--- src/rtl/v_lane_sched_if.sv ---
// v_lane_sched_if: op request, configuration and per-beat strobe bundle for the lane sequencer
interface v_lane_sched_if;
  logic       start_i;
  logic       ready_o;
  logic [3:0] op_instr_alu;
  logic       is_mul;
  logic [2:0] lmul;
  logic [1:0] lanes;
  logic       issue_valid_o;
  logic [1:0] issue_step_o;
  logic [3:0] grp_en_o;
  logic [3:0] cap_en_o;
  logic       busy_o;
  logic       done_o;
  logic       err_o;
  modport master (
    output start_i, op_instr_alu, is_mul, lmul, lanes,
    input  ready_o, issue_valid_o, issue_step_o, grp_en_o, cap_en_o, busy_o, done_o, err_o
  );
  modport slave (
    input  start_i, op_instr_alu, is_mul, lmul, lanes,
    output ready_o, issue_valid_o, issue_step_o, grp_en_o, cap_en_o, busy_o, done_o, err_o
  );
endinterface

--- src/rtl/v_lane_sched.sv ---
// v_lane_sched: splits one vector op into 128b chunks and sequences issue/wait/capture beats
module v_lane_sched #(
  parameter int ALU_LAT = 1,
  parameter int MUL_LAT = 2
) (
  input logic            clk,
  input logic            rst,
  v_lane_sched_if.slave  bus
);
  typedef enum logic [2:0] {IDLE, ISSUE, WAIT, CAPT, DONE} state_t;
  state_t     state;
  logic [1:0] b, lmul_q, lanes_q, g_log, g_in;
  logic       mul_q, illegal, last;
  logic [7:0] cnt, lat_m1;
  logic [2:0] nb_m1;
  logic [3:0] mask_in, cap;
  // groups/beat is a power of two, so everything works on log2(G) = min(lanes, lmul)
  always_comb begin
    g_in    = (bus.lanes < bus.lmul[1:0]) ? bus.lanes : bus.lmul[1:0];
    mask_in = g_in == 2'd0 ? 4'h1 : g_in == 2'd1 ? 4'h3 : 4'hf;
    illegal = bus.lmul > 3'd2 || bus.lanes == 2'd3 || (bus.op_instr_alu == 4'd0 && !bus.is_mul);
    g_log   = lanes_q < lmul_q ? lanes_q : lmul_q;
    nb_m1   = (3'd1 << (lmul_q - g_log)) - 3'd1;
    last    = {1'b0, b} == nb_m1;
    cap     = bus.grp_en_o << ({2'b0, b} << g_log);
    lat_m1  = mul_q ? 8'(MUL_LAT - 1) : 8'(ALU_LAT - 1);
  end
  assign bus.issue_step_o = b;
  assign bus.busy_o       = ~bus.ready_o;
  always_ff @(posedge clk) begin
    if (rst) begin
      state             <= IDLE;
      bus.ready_o       <= 1'b1;
      bus.issue_valid_o <= 1'b0;
      bus.grp_en_o      <= '0;
      bus.cap_en_o      <= '0;
      bus.done_o        <= 1'b0;
      bus.err_o         <= 1'b0;
      b                 <= '0;
      cnt               <= '0;
      lmul_q            <= '0;
      lanes_q           <= '0;
      mul_q             <= 1'b0;
    end else begin
      bus.issue_valid_o <= 1'b0;
      bus.cap_en_o      <= '0;
      bus.done_o        <= 1'b0;
      bus.err_o         <= 1'b0;
      case (state)
        IDLE: if (bus.start_i) begin
          if (illegal) bus.err_o <= 1'b1;
          else begin
            state             <= ISSUE;
            bus.ready_o       <= 1'b0;
            bus.issue_valid_o <= 1'b1;
            bus.grp_en_o      <= mask_in;
            b                 <= '0;
            lmul_q            <= bus.lmul[1:0];
            lanes_q           <= bus.lanes;
            mul_q             <= bus.is_mul;
          end
        end
        ISSUE: if (lat_m1 == 8'd0) begin
          state        <= CAPT;
          bus.cap_en_o <= cap;
        end else begin
          state <= WAIT;
          cnt   <= lat_m1;
        end
        WAIT: if (cnt == 8'd1) begin
          state        <= CAPT;
          bus.cap_en_o <= cap;
        end else cnt <= cnt - 8'd1;
        CAPT: if (last) begin
          state        <= DONE;
          bus.done_o   <= 1'b1;
          bus.grp_en_o <= '0;
          b            <= '0;
        end else begin
          state             <= ISSUE;
          bus.issue_valid_o <= 1'b1;
          b                 <= b + 2'd1;
        end
        default: begin
          state       <= IDLE;
          bus.ready_o <= 1'b1;
        end
      endcase
    end
  end
endmodule

--- src/flat_wrapper.sv ---
// flat-port wrapper written by rule: the top's interface ports become plain ports
module v_lane_sched_flat 
#(
  parameter int ALU_LAT = 1,
  parameter int MUL_LAT = 2
)
  (clk, rst, bus_start_i, bus_op_instr_alu, bus_is_mul, bus_lmul, bus_lanes, bus_ready_o, bus_issue_valid_o, bus_issue_step_o, bus_grp_en_o, bus_cap_en_o, bus_busy_o, bus_done_o, bus_err_o);
  v_lane_sched_if bus_i ();
  input logic clk;
  input logic rst;
  input wire logic [$bits(bus_i.start_i)-1:0] bus_start_i;
  input wire logic [$bits(bus_i.op_instr_alu)-1:0] bus_op_instr_alu;
  input wire logic [$bits(bus_i.is_mul)-1:0] bus_is_mul;
  input wire logic [$bits(bus_i.lmul)-1:0] bus_lmul;
  input wire logic [$bits(bus_i.lanes)-1:0] bus_lanes;
  output wire logic [$bits(bus_i.ready_o)-1:0] bus_ready_o;
  output wire logic [$bits(bus_i.issue_valid_o)-1:0] bus_issue_valid_o;
  output wire logic [$bits(bus_i.issue_step_o)-1:0] bus_issue_step_o;
  output wire logic [$bits(bus_i.grp_en_o)-1:0] bus_grp_en_o;
  output wire logic [$bits(bus_i.cap_en_o)-1:0] bus_cap_en_o;
  output wire logic [$bits(bus_i.busy_o)-1:0] bus_busy_o;
  output wire logic [$bits(bus_i.done_o)-1:0] bus_done_o;
  output wire logic [$bits(bus_i.err_o)-1:0] bus_err_o;
  assign bus_i.start_i = bus_start_i;
  assign bus_i.op_instr_alu = bus_op_instr_alu;
  assign bus_i.is_mul = bus_is_mul;
  assign bus_i.lmul = bus_lmul;
  assign bus_i.lanes = bus_lanes;
  assign bus_ready_o = bus_i.ready_o;
  assign bus_issue_valid_o = bus_i.issue_valid_o;
  assign bus_issue_step_o = bus_i.issue_step_o;
  assign bus_grp_en_o = bus_i.grp_en_o;
  assign bus_cap_en_o = bus_i.cap_en_o;
  assign bus_busy_o = bus_i.busy_o;
  assign bus_done_o = bus_i.done_o;
  assign bus_err_o = bus_i.err_o;
  v_lane_sched #(.ALU_LAT(ALU_LAT), .MUL_LAT(MUL_LAT)) u_core (.clk(clk), .rst(rst), .bus(bus_i));
endmodule
--- config.mk ---
export PLATFORM = ihp-sg13g2
export DESIGN_NAME = v_lane_sched_flat
export DESIGN_NICKNAME = d
export VERILOG_FILES = /design/src/rtl/v_lane_sched_if.sv /design/src/rtl/v_lane_sched.sv /design/src/flat_wrapper.sv
export SDC_FILE = /design/constraint.sdc
export NUM_CORES = 1
export LEC_CHECK = 0
export ABC_AREA = 0
export BUFFER_PORTS_ARGS = -buffer_cell sg13g2_buf_2
export CAP_MARGIN = 20
export CORE_MARGIN = 20
export CORE_UTILIZATION = 57
export DETAILED_ROUTE_END_ITERATION = 6
export PLACE_DENSITY = 0.79
export SYNTH_ARGS = -nofsm -noshare
export SYNTH_HDL_FRONTEND = slang
export SYNTH_SLANG_ARGS = --single-unit
--- constraint.sdc ---
create_clock -name clk -period 1.64 [get_ports clk]
set_clock_uncertainty 0.05 [all_clocks]
set_input_delay 0.328 -clock clk [delete_from_list [all_inputs] [get_ports clk]]
set_output_delay 0.328 -clock clk [all_outputs]
set_load 0.01 [all_outputs]
== Word level (Yosys, flattened, before mapping) ==
Index checks and enable logic that the tools add are counted.

* Logic and storage cells: 94
* Output and inout bits: 15
* Input bits: 13
* Register bits: 30

* Shift operators: 3
* Reductions and logical operators: 19
* Equal/unequal tests: 13
* Bitwise gates (word level): 6
* Magnitude comparators: 3
* Add/subtract/negate cells: 4
* Muxes and demuxes: 34

{| class="wikitable"
|+ Operator list
! cell !! number
|-
| 2-to-1 mux 4 bit || 7
|-
| 2-to-1 mux 8 bit || 2
|-
| one-hot mux 4 bit (2 select lines) || 2
|-
| one-hot mux 8 bit (2 select lines) || 1
|-
| AND reduction 3 bit || 5
|-
| 2-to-1 mux 3 bit || 4
|-
| one-hot mux 3 bit (4 select lines) || 1
|-
| 2-to-1 mux 2 bit || 5
|-
| 2-to-1 mux 1 bit || 9
|-
| equality test 8 x 1 -> 1 bit, second input constant || 1
|-
| zero test 8 bit || 1
|-
| != test 2 bit, second input constant || 4
|-
| subtractor 8 x 1 -> 8 bit, second input constant || 1
|-
| equality test 3 x 2 -> 1 bit, second input constant || 2
|-
| inverter 1 bit || 6
|-
| OR reduction 3 bit || 2
|-
| zero test 4 bit || 1
|-
| less-than comparator 2 bit || 2
|-
| != test 2 x 1 -> 1 bit, second input constant || 2
|-
| one-hot mux 1 bit (2 select lines) || 2
|-
| one-hot mux 2 bit (2 select lines) || 1
|-
| AND reduction 4 bit || 1
|-
| nonzero test 2 bit || 2
|-
| << shifter 2 x 2 -> 4 bit || 1
|-
| other kinds (16) || 17
|}

== Longest topological paths before layout ==
Gate-level depths: netlist of run 1.

* Depth in word-level cells: 8
* Mapped depth: 6
* Depth with buffers taken out: 5

== Least setup slack after synthesis of run 1 ==
Ideal clock, no wire load.

* Path kind: input to register
* Start: input port rst
* End: register u_core.bus.grp_en_o[1] (netlist name)
* Stages: 6
* Setup time: 0.130 ns
* Arrival: 0.970 ns
* Data required time: 1.460 ns
* Buffers on the path: 1
* Slack: 0.490 ns
* Path through: buf_2 > inv_1 > nand4_1 > nor4_1 > a21oi_1 > o21ai_1

{| class="wikitable"
|+ RTL lines
! element !! RTL line !! RTL
|-
| start: declaration || flat_wrapper.sv:10 || <nowiki>input logic rst;</nowiki>
|}

== Worst setup path in the final report of run 1 ==
* Start: register u_core.lmul_q[1]
* End: register u_core.bus.issue_valid_o (netlist name)

* Word-level cells in the longest chain between the ends: 8

{| class="wikitable"
|+ Ends and longest elaborated chain
! element !! RTL line !! RTL
|-
| start: declaration || v_lane_sched.sv:12 || <nowiki>logic [1:0] b, lmul_q, lanes_q, g_log, g_in;</nowiki>
|-
| start signal: assignment || v_lane_sched.sv:58 || <nowiki>lmul_q <= bus.lmul[1:0];</nowiki>
|-
| less-than comparator 2 bit || v_lane_sched.sv:22 || <nowiki>g_log = lanes_q < lmul_q ? lanes_q : lmul_q;</nowiki>
|-
| 2-to-1 mux 2 bit || v_lane_sched.sv:22 ||
|-
| subtractor 2 bit * || v_lane_sched.sv:23 || <nowiki>nb_m1 = (3'd1 << (lmul_q - g_log)) - 3'd1;</nowiki>
|-
| << shifter 1 x 2 -> 3 bit * || v_lane_sched.sv:23 ||
|-
| subtractor 3 x 1 -> 3 bit * || v_lane_sched.sv:23 ||
|-
| equality test 2 x 3 -> 1 bit * || v_lane_sched.sv:24 || <nowiki>last = {1'b0, b} == nb_m1;</nowiki>
|-
| 2-to-1 mux 1 bit * || v_lane_sched.sv:74 || <nowiki>CAPT: if (last) begin</nowiki>
|-
| one-hot mux 1 bit (2 select lines) * || v_lane_sched.sv:49 || <nowiki>case (state)</nowiki>
|}

Every way passes the cells marked *; elsewhere a longest branch is shown, timed or not.
A chain may end at the register's enable or synchronous reset.

==> metrics, run 1 <==
Seq/Total Area, Yosys 46.6%; Setup Total Neg Slack 0 ns; initial antenna violation count 0; Worst-path clk slew 0.04 ns; Synth area leader dfrbpq_1; Hold Path End u_core.mul_q; chip height 113 µm; Yosys top cell area share 46.6%; Distinct cells, synth 35; #FFs+latches synth 29; Tapcells 0; CP required 1.67 ns; Worst Setup Start Kind register; share of layout cells above drive strength 1 15.2%; hpwl dp 4600 µm; Peak supply drop 2.44 mV; max_slew headroom 88.3%; crit path time final 1.40 ns; Crit Path Category register to register; max-fanout violation count 0; CP max FO 7; Max stage delay on crit path 0.26 ns; Placer Congestion 0.551; top cells by area, synth dfrbpq_1, nand2_1, a21oi_1; most frequent cells in the layout nand2_1, dfrbpq_1, tiehi; Syn Inst Count 200; worst hold path class input port to register; vias in the first global route 1620; H-tree levels 3; highest clock rate 0.715 GHz; # DRC 0; Tot GR Track Use 6.75%; die width 113 µm; hold slack 0.251 ns; post-DR wirelength/cell 21.2 µm; Post-CTS Setup Bufs 0; Resized Gates After CTS 0; Slew Limit Fails 0; Num CTS Buffers 9; Critical Path, Cell by Cell buf_1, nand2b_1, nor4_1, nor4_2, nand3_1, a21oi_1; Worst Hold Depth 3; ANT cells 0; first-pass GRT wire length 9530 µm; Placeable Area 4960 µm²; Period Utilization, post-route 85.3%; RSZ-0062 raised after global routing false; max cap viols 0; total number of vias 1558; post-route ant nets 0; die area 12800 µm²; PortBufs 27; nets 282; P_leak 0.0971 µW; Pwr per Cell Area 456 nW/µm²; Slew @ Worst Pin 0.292 ns; crit end category register; drt pass-1 iters 4; data arrival time of the worst path 1.43 ns; drt via density 5.77; # clock sinks 29; synth warn 1; Clock Latency Late Sink 0.21 ns; grt ovf 0; Crit-path slowest cell nor4_2; worst r2r src u_core.lmul_q[1]; Ports 28; terminus of the critical flop-to-flop path u_core.bus.issue_valid_o; initial DRC count 111; Hold-fix buffers, CTS 0; Fin. Hold Viols 0; Post-Route WL 5730 µm; status finished clean; site row count 18; Worst R2R Setup Slack 0.24 ns; worst-case clock buffer depth 2; Setup Viol. Count Final 0; Hold Path Origin bus_is_mul; initial core utilization 61.5%; Area growth syn-to-layout 19.0%; mapped cell area 3050 µm²; CTS tree done; Root Buffer buf_4; R2R depth 6; largest net degree at the start of global routing 9; Syn Area/Cell 15.3 µm²
cell usage after synthesis:
master and number:
a21oi_1 20, nand2b_1 10, nor3_1 7, xor2_1 1, o21ai_1 14, a21o_1 1
or3_1 1, and4_1 1, and2_1 5, xnor2_1 2, nand2b_2 1, buf_2 3
buf_8 1, nor2b_1 7, buf_4 2, buf_1 2, or2_1 2, nor2_1 15
nor3_2 1, nand2_1 29, dfrbpq_1 29, nor4_2 1, nand3b_1 4, mux2_1 4
a221oi_1 4, and3_1 1, tiehi 1, nor4_1 5, nand3_1 5, a22oi_1 1
or4_1 1, nand4_1 7, inv_1 10, a21oi_2 1, mux2_2 1
cell families (layout without fill, tap and decap cells):
kind of cell / after synthesis / after routing / share of synthesized area (%)
AND/OR/NAND/NOR: 103 / 103 / 30.6
AO/OA/AOI/OAI: 41 / 41 / 13.3
flip-flops: 29 / 29 / 46.6
buffers and inverters: 18 / 60 / 4.88
other: 1 / 29 / 0.238
XOR/XNOR: 3 / 3 / 1.43
multiplexers: 5 / 5 / 3.03
worst max-delay path, delay by kind of cell (launching register included):
family                 cells  cell delay [ns]
buffers and inverters      1             0.16
AOI/OAI and AO/OA          1             0.15
and+or+nand+nor            4             0.67
DFF                        1             0.23
per-layer routing:
metal   wire, µm  part of all wire [%]  GRT usage (%)
Metal5         9                  0.16              0
Metal3      2440                    43           10.1
Metal4       200                   3.5              0
Metal2      3070                    54           17.9
worst max-delay path by stage:
stage / from / end / slack, ns / depth (start not counted)
6_report: u_core.lmul_q[1] / u_core.bus.issue_valid_o / 0.24 / 6
5_1_grt: u_core.lmul_q[1] / u_core.bus.issue_valid_o / 0.12 / 6
4_1_cts: u_core.lmul_q[0] / u_core.bus.issue_valid_o / 0.25 / 5
3_5_place_dp: bus_op_instr_alu[2] / u_core.bus.issue_step_o[0] / 0.20 / 7
3_3_place_gp: bus_lmul[0] / u_core.bus.grp_en_o[2] / 0.25 / 7
2_1_floorplan: rst / u_core.bus.grp_en_o[1] / 0.49 / 6
power by group:
| part | internal (µW) | switching [µW] | total [µW] |
|---|---|---|---|
| Combinational | 87.5 | 127 | 215 |
| Clock | 205 | 167 | 373 |
| Sequential | 1040 | 32.6 | 1070 |
| Total | 1330 | 327 | 1660 |
registers in the layout, indices dropped and copies added (netlist names):
name                      cells
u_core.cnt                    8
u_core.bus.cap_en_o           4
u_core.bus.issue_step_o       2
u_core.state                  3
u_core.mul_q                  1
u_core.bus.issue_valid_o      1
u_core.bus.done_o             1
u_core.bus.ready_o            1
u_core.lmul_q                 2
u_core.lanes_q                2
u_core.bus.grp_en_o           3
u_core.bus.err_o              1
per-stage QoR:
stage	total power, µW	instances	setup slack, ns	area (µm²)	utilization (%)
finish	1660	270	0.241	3630	73.2
global route	1730	270	0.118	3630	73.2
CTS	1660	270	0.255	3630	73.2
detailed placement	1290	258	0.203	3490	70.2
global placement	1280	258	0.253	3490	70.2
floorplan	1230	228	0.490	3260	-
layout make-up:
class                      instances  area, µm²
clock buffer                       9        131
clock inverter                     3       16.3
fill                             250       1330
inverter                          10       54.4
multi-input combinational        152       1480
sequential                        29       1420
tie                               29        210
timing repair buffer              38        325
No activity file was read; power rests on OpenSTA's default activity.
==> run 2: changes to the inputs <==
--- a/config.mk
+++ b/config.mk
@@ -8,8 +8,11 @@
 export ABC_AREA = 0
 export BUFFER_PORTS_ARGS = -buffer_cell sg13g2_buf_2
 export CAP_MARGIN = 20
+export CELL_PAD_IN_SITES_DETAIL_PLACEMENT = 1
+export CELL_PAD_IN_SITES_GLOBAL_PLACEMENT = 2
 export CORE_MARGIN = 20
-export CORE_UTILIZATION = 57
+export CORE_UTILIZATION = 37
+export CTS_CLUSTER_SIZE = 5
 export DETAILED_ROUTE_END_ITERATION = 6
 export PLACE_DENSITY = 0.79
 export SYNTH_ARGS = -nofsm -noshare
==> metrics, run 2 (synthesis results as in run 1) <==
total number of vias 1509 (was 1558); nets 283 (was 282); biggest regs u_core.cnt: 8 flops, u_core.bus.cap_en_o: 4 flops (unchanged); max cap viols 0 (unchanged); chip height 131 µm (was 113 µm); CP required 1.68 ns (was 1.67 ns); Max stage delay on crit path 0.31 ns (was 0.26 ns); Clock Latency Late Sink 0.22 ns (was 0.21 ns); CTS tree done (unchanged); vias in the first global route 1663 (was 1620); Flop pwr share 64.3% (was 64.6%); setup slack after layout 0.289 ns (was 0.241 ns); Hold Path Origin rst (was bus_is_mul); first-pass GRT wire length 9910 µm (was 9530 µm); CP max FO 7 (unchanged); Hold-fix buffers, CTS 0 (unchanged); Peak supply drop 2.58 mV (was 2.44 mV); RSZ-0062 raised after global routing false (unchanged); PortBufs 27 (unchanged); status finished clean (unchanged); # DRC 0 (unchanged); Tot GR Track Use 5.18% (was 6.75%); Placeable Area 7850 µm² (was 4960 µm²); H-tree levels 3 (unchanged); Crit Path Category register to register (unchanged); grt ovf 0 (unchanged); Post-CTS Setup Bufs 0 (unchanged); Resized Gates After CTS 0 (unchanged); die area 17100 µm² (was 12800 µm²); Setup Viol. Count Final 0 (unchanged); Register Area 1420 µm² (unchanged); CP dominant cell by count nor2b_1; crit end category register (unchanged); worst r2r src u_core.lmul_q[1] (unchanged); Setup Total Neg Slack 0 ns (unchanged); # clock sinks 29 (unchanged); max reg flops 8 (unchanged); Internal Power 1330 µW (about the same); P_leak 0.247 µW (was 0.0971 µW); drt pass-1 iters 4 (unchanged); Slew Limit Fails 0 (unchanged); data arrival time of the worst path 1.39 ns (was 1.43 ns); Worst-path clk slew 0.04 ns (about the same); crit path time final 1.35 ns (was 1.40 ns); Net Sw Frac 19.8% (was 19.7%); most frequent cells in the layout nand2_1, dfrbpq_1, tiehi (unchanged); initial DRC count 42 (was 111); max-fanout violation count 0 (unchanged); largest net degree at the start of global routing 9 (unchanged); site row count 23 (was 18); sw power 330 µW (was 327 µW); Tapcells 0 (unchanged); post-DR wirelength/cell 22.4 µm (was 21.2 µm); Comb power frac 12.8% (was 13.0%); Ports 28 (unchanged); initial antenna violation count 0 (unchanged); fin util 46.4% (was 73.2%); Root Buffer buf_4 (unchanged); Fin. Hold Viols 0 (unchanged); hold slack 0.199 ns (was 0.251 ns); Area growth syn-to-layout 19.3% (was 19.0%); Clk pwr share 22.9% (was 22.5%); Slew @ Worst Pin 0.298 ns (was 0.292 ns); worst hold path class input port to register (unchanged); Critical Path, Cell by Cell buf_2, nor2b_1, a221oi_1, nand4_1, mux2_1, nor2b_1 (was buf_1, nand2b_1, nor4_1, nor4_2, nand3_1, a21oi_1); hpwl dp 4840 µm (was 4600 µm); Pwr per Cell Area 457 nW/µm² (was 456 nW/µm²); drt via density 5.57 (was 5.77); Crit-path slowest cell nand4_1 (was nor4_2); max_slew headroom 88.1% (was 88.3%); most flop-heavy register u_core.cnt (unchanged); Post-Route WL 6070 µm (was 5730 µm); Worst Setup Start Kind register (unchanged); post-route ant nets 0 (unchanged); Period Utilization, post-route 82.4% (was 85.3%); worst-case clock buffer depth 2 (unchanged); initial core utilization 38.9% (was 61.5%); Num CTS Buffers 9 (unchanged); highest clock rate 0.740 GHz (was 0.715 GHz); Filler Cell Count 586 (was 250); CP startpoint u_core.lmul_q[1] (unchanged); multi-input combinational cell area 1480 µm² (unchanged); share of layout cells above drive strength 1 15.5% (was 15.2%); ANT cells 0 (unchanged); die width 131 µm (was 113 µm); Placer Congestion 0.530 (was 0.551); pre-CTS WS 0.246 ns (was 0.203 ns)
==> run 2: changes by cell type in the layout (fill, tap and decap cells not counted) <==
| cell | change |
|---|---|
| buf_2 | +1 |
==> run 2: worst max-delay path, delay by kind of cell (launching register included) <==
family / cells / cell delay, ns
and+or+nand+nor: 3 / 0.45
DFF: 1 / 0.24
muxes: 1 / 0.20
buffers and inverters: 1 / 0.14
AOI/OAI and AO/OA: 1 / 0.14
==> run 2: path summary, 6_finish.rpt <==
path | endpoint | slack (ns) | depth (start not counted)
max | u_core.bus.cap_en_o[3] | 0.29 | 6
min | u_core.mul_q | 0.20 | 2
max reg2reg | u_core.bus.cap_en_o[3] | 0.29 | 6
min reg2reg | u_core.cnt[3] | 0.26 | 2
==> run 2: area by class of cell <==
class	instances	share of cell area [%]
clock inverter	3	0.448
sequential	29	39.0
inverter	10	1.49
multi-input combinational	152	40.5
clock buffer	9	3.59
tie	29	5.78
timing repair buffer	39	9.17
==> run 2: metrics by stage <==
stage | cell area, µm² | total power, µW | cells
final | 3640 | 1660 | 271
after global routing | 3640 | 1750 | 271
after CTS | 3640 | 1690 | 271
after detailed placement | 3490 | 1300 | 259
after global placement | 3490 | 1300 | 259
after floorplan | 3260 | 1230 | 228
==> run 2: metal layers <==
metal,track usage (%),wire length [µm],vias up
Metal2,12.5,3140,675
Metal3,8.70,2880,6
Metal1,-,-,828
Metal4,0,41,0
Metal5,0,0,-
==> run 2: power by group through the flow <==
stage | clock [µW] | combinational [µW] | sequential, µW
floorplan | 0 | 154 | 1070
global placement | 0 | 215 | 1080
detailed placement | 0 | 216 | 1080
CTS | 400 | 217 | 1070
global route | 428 | 242 | 1080
finish | 381 | 213 | 1070
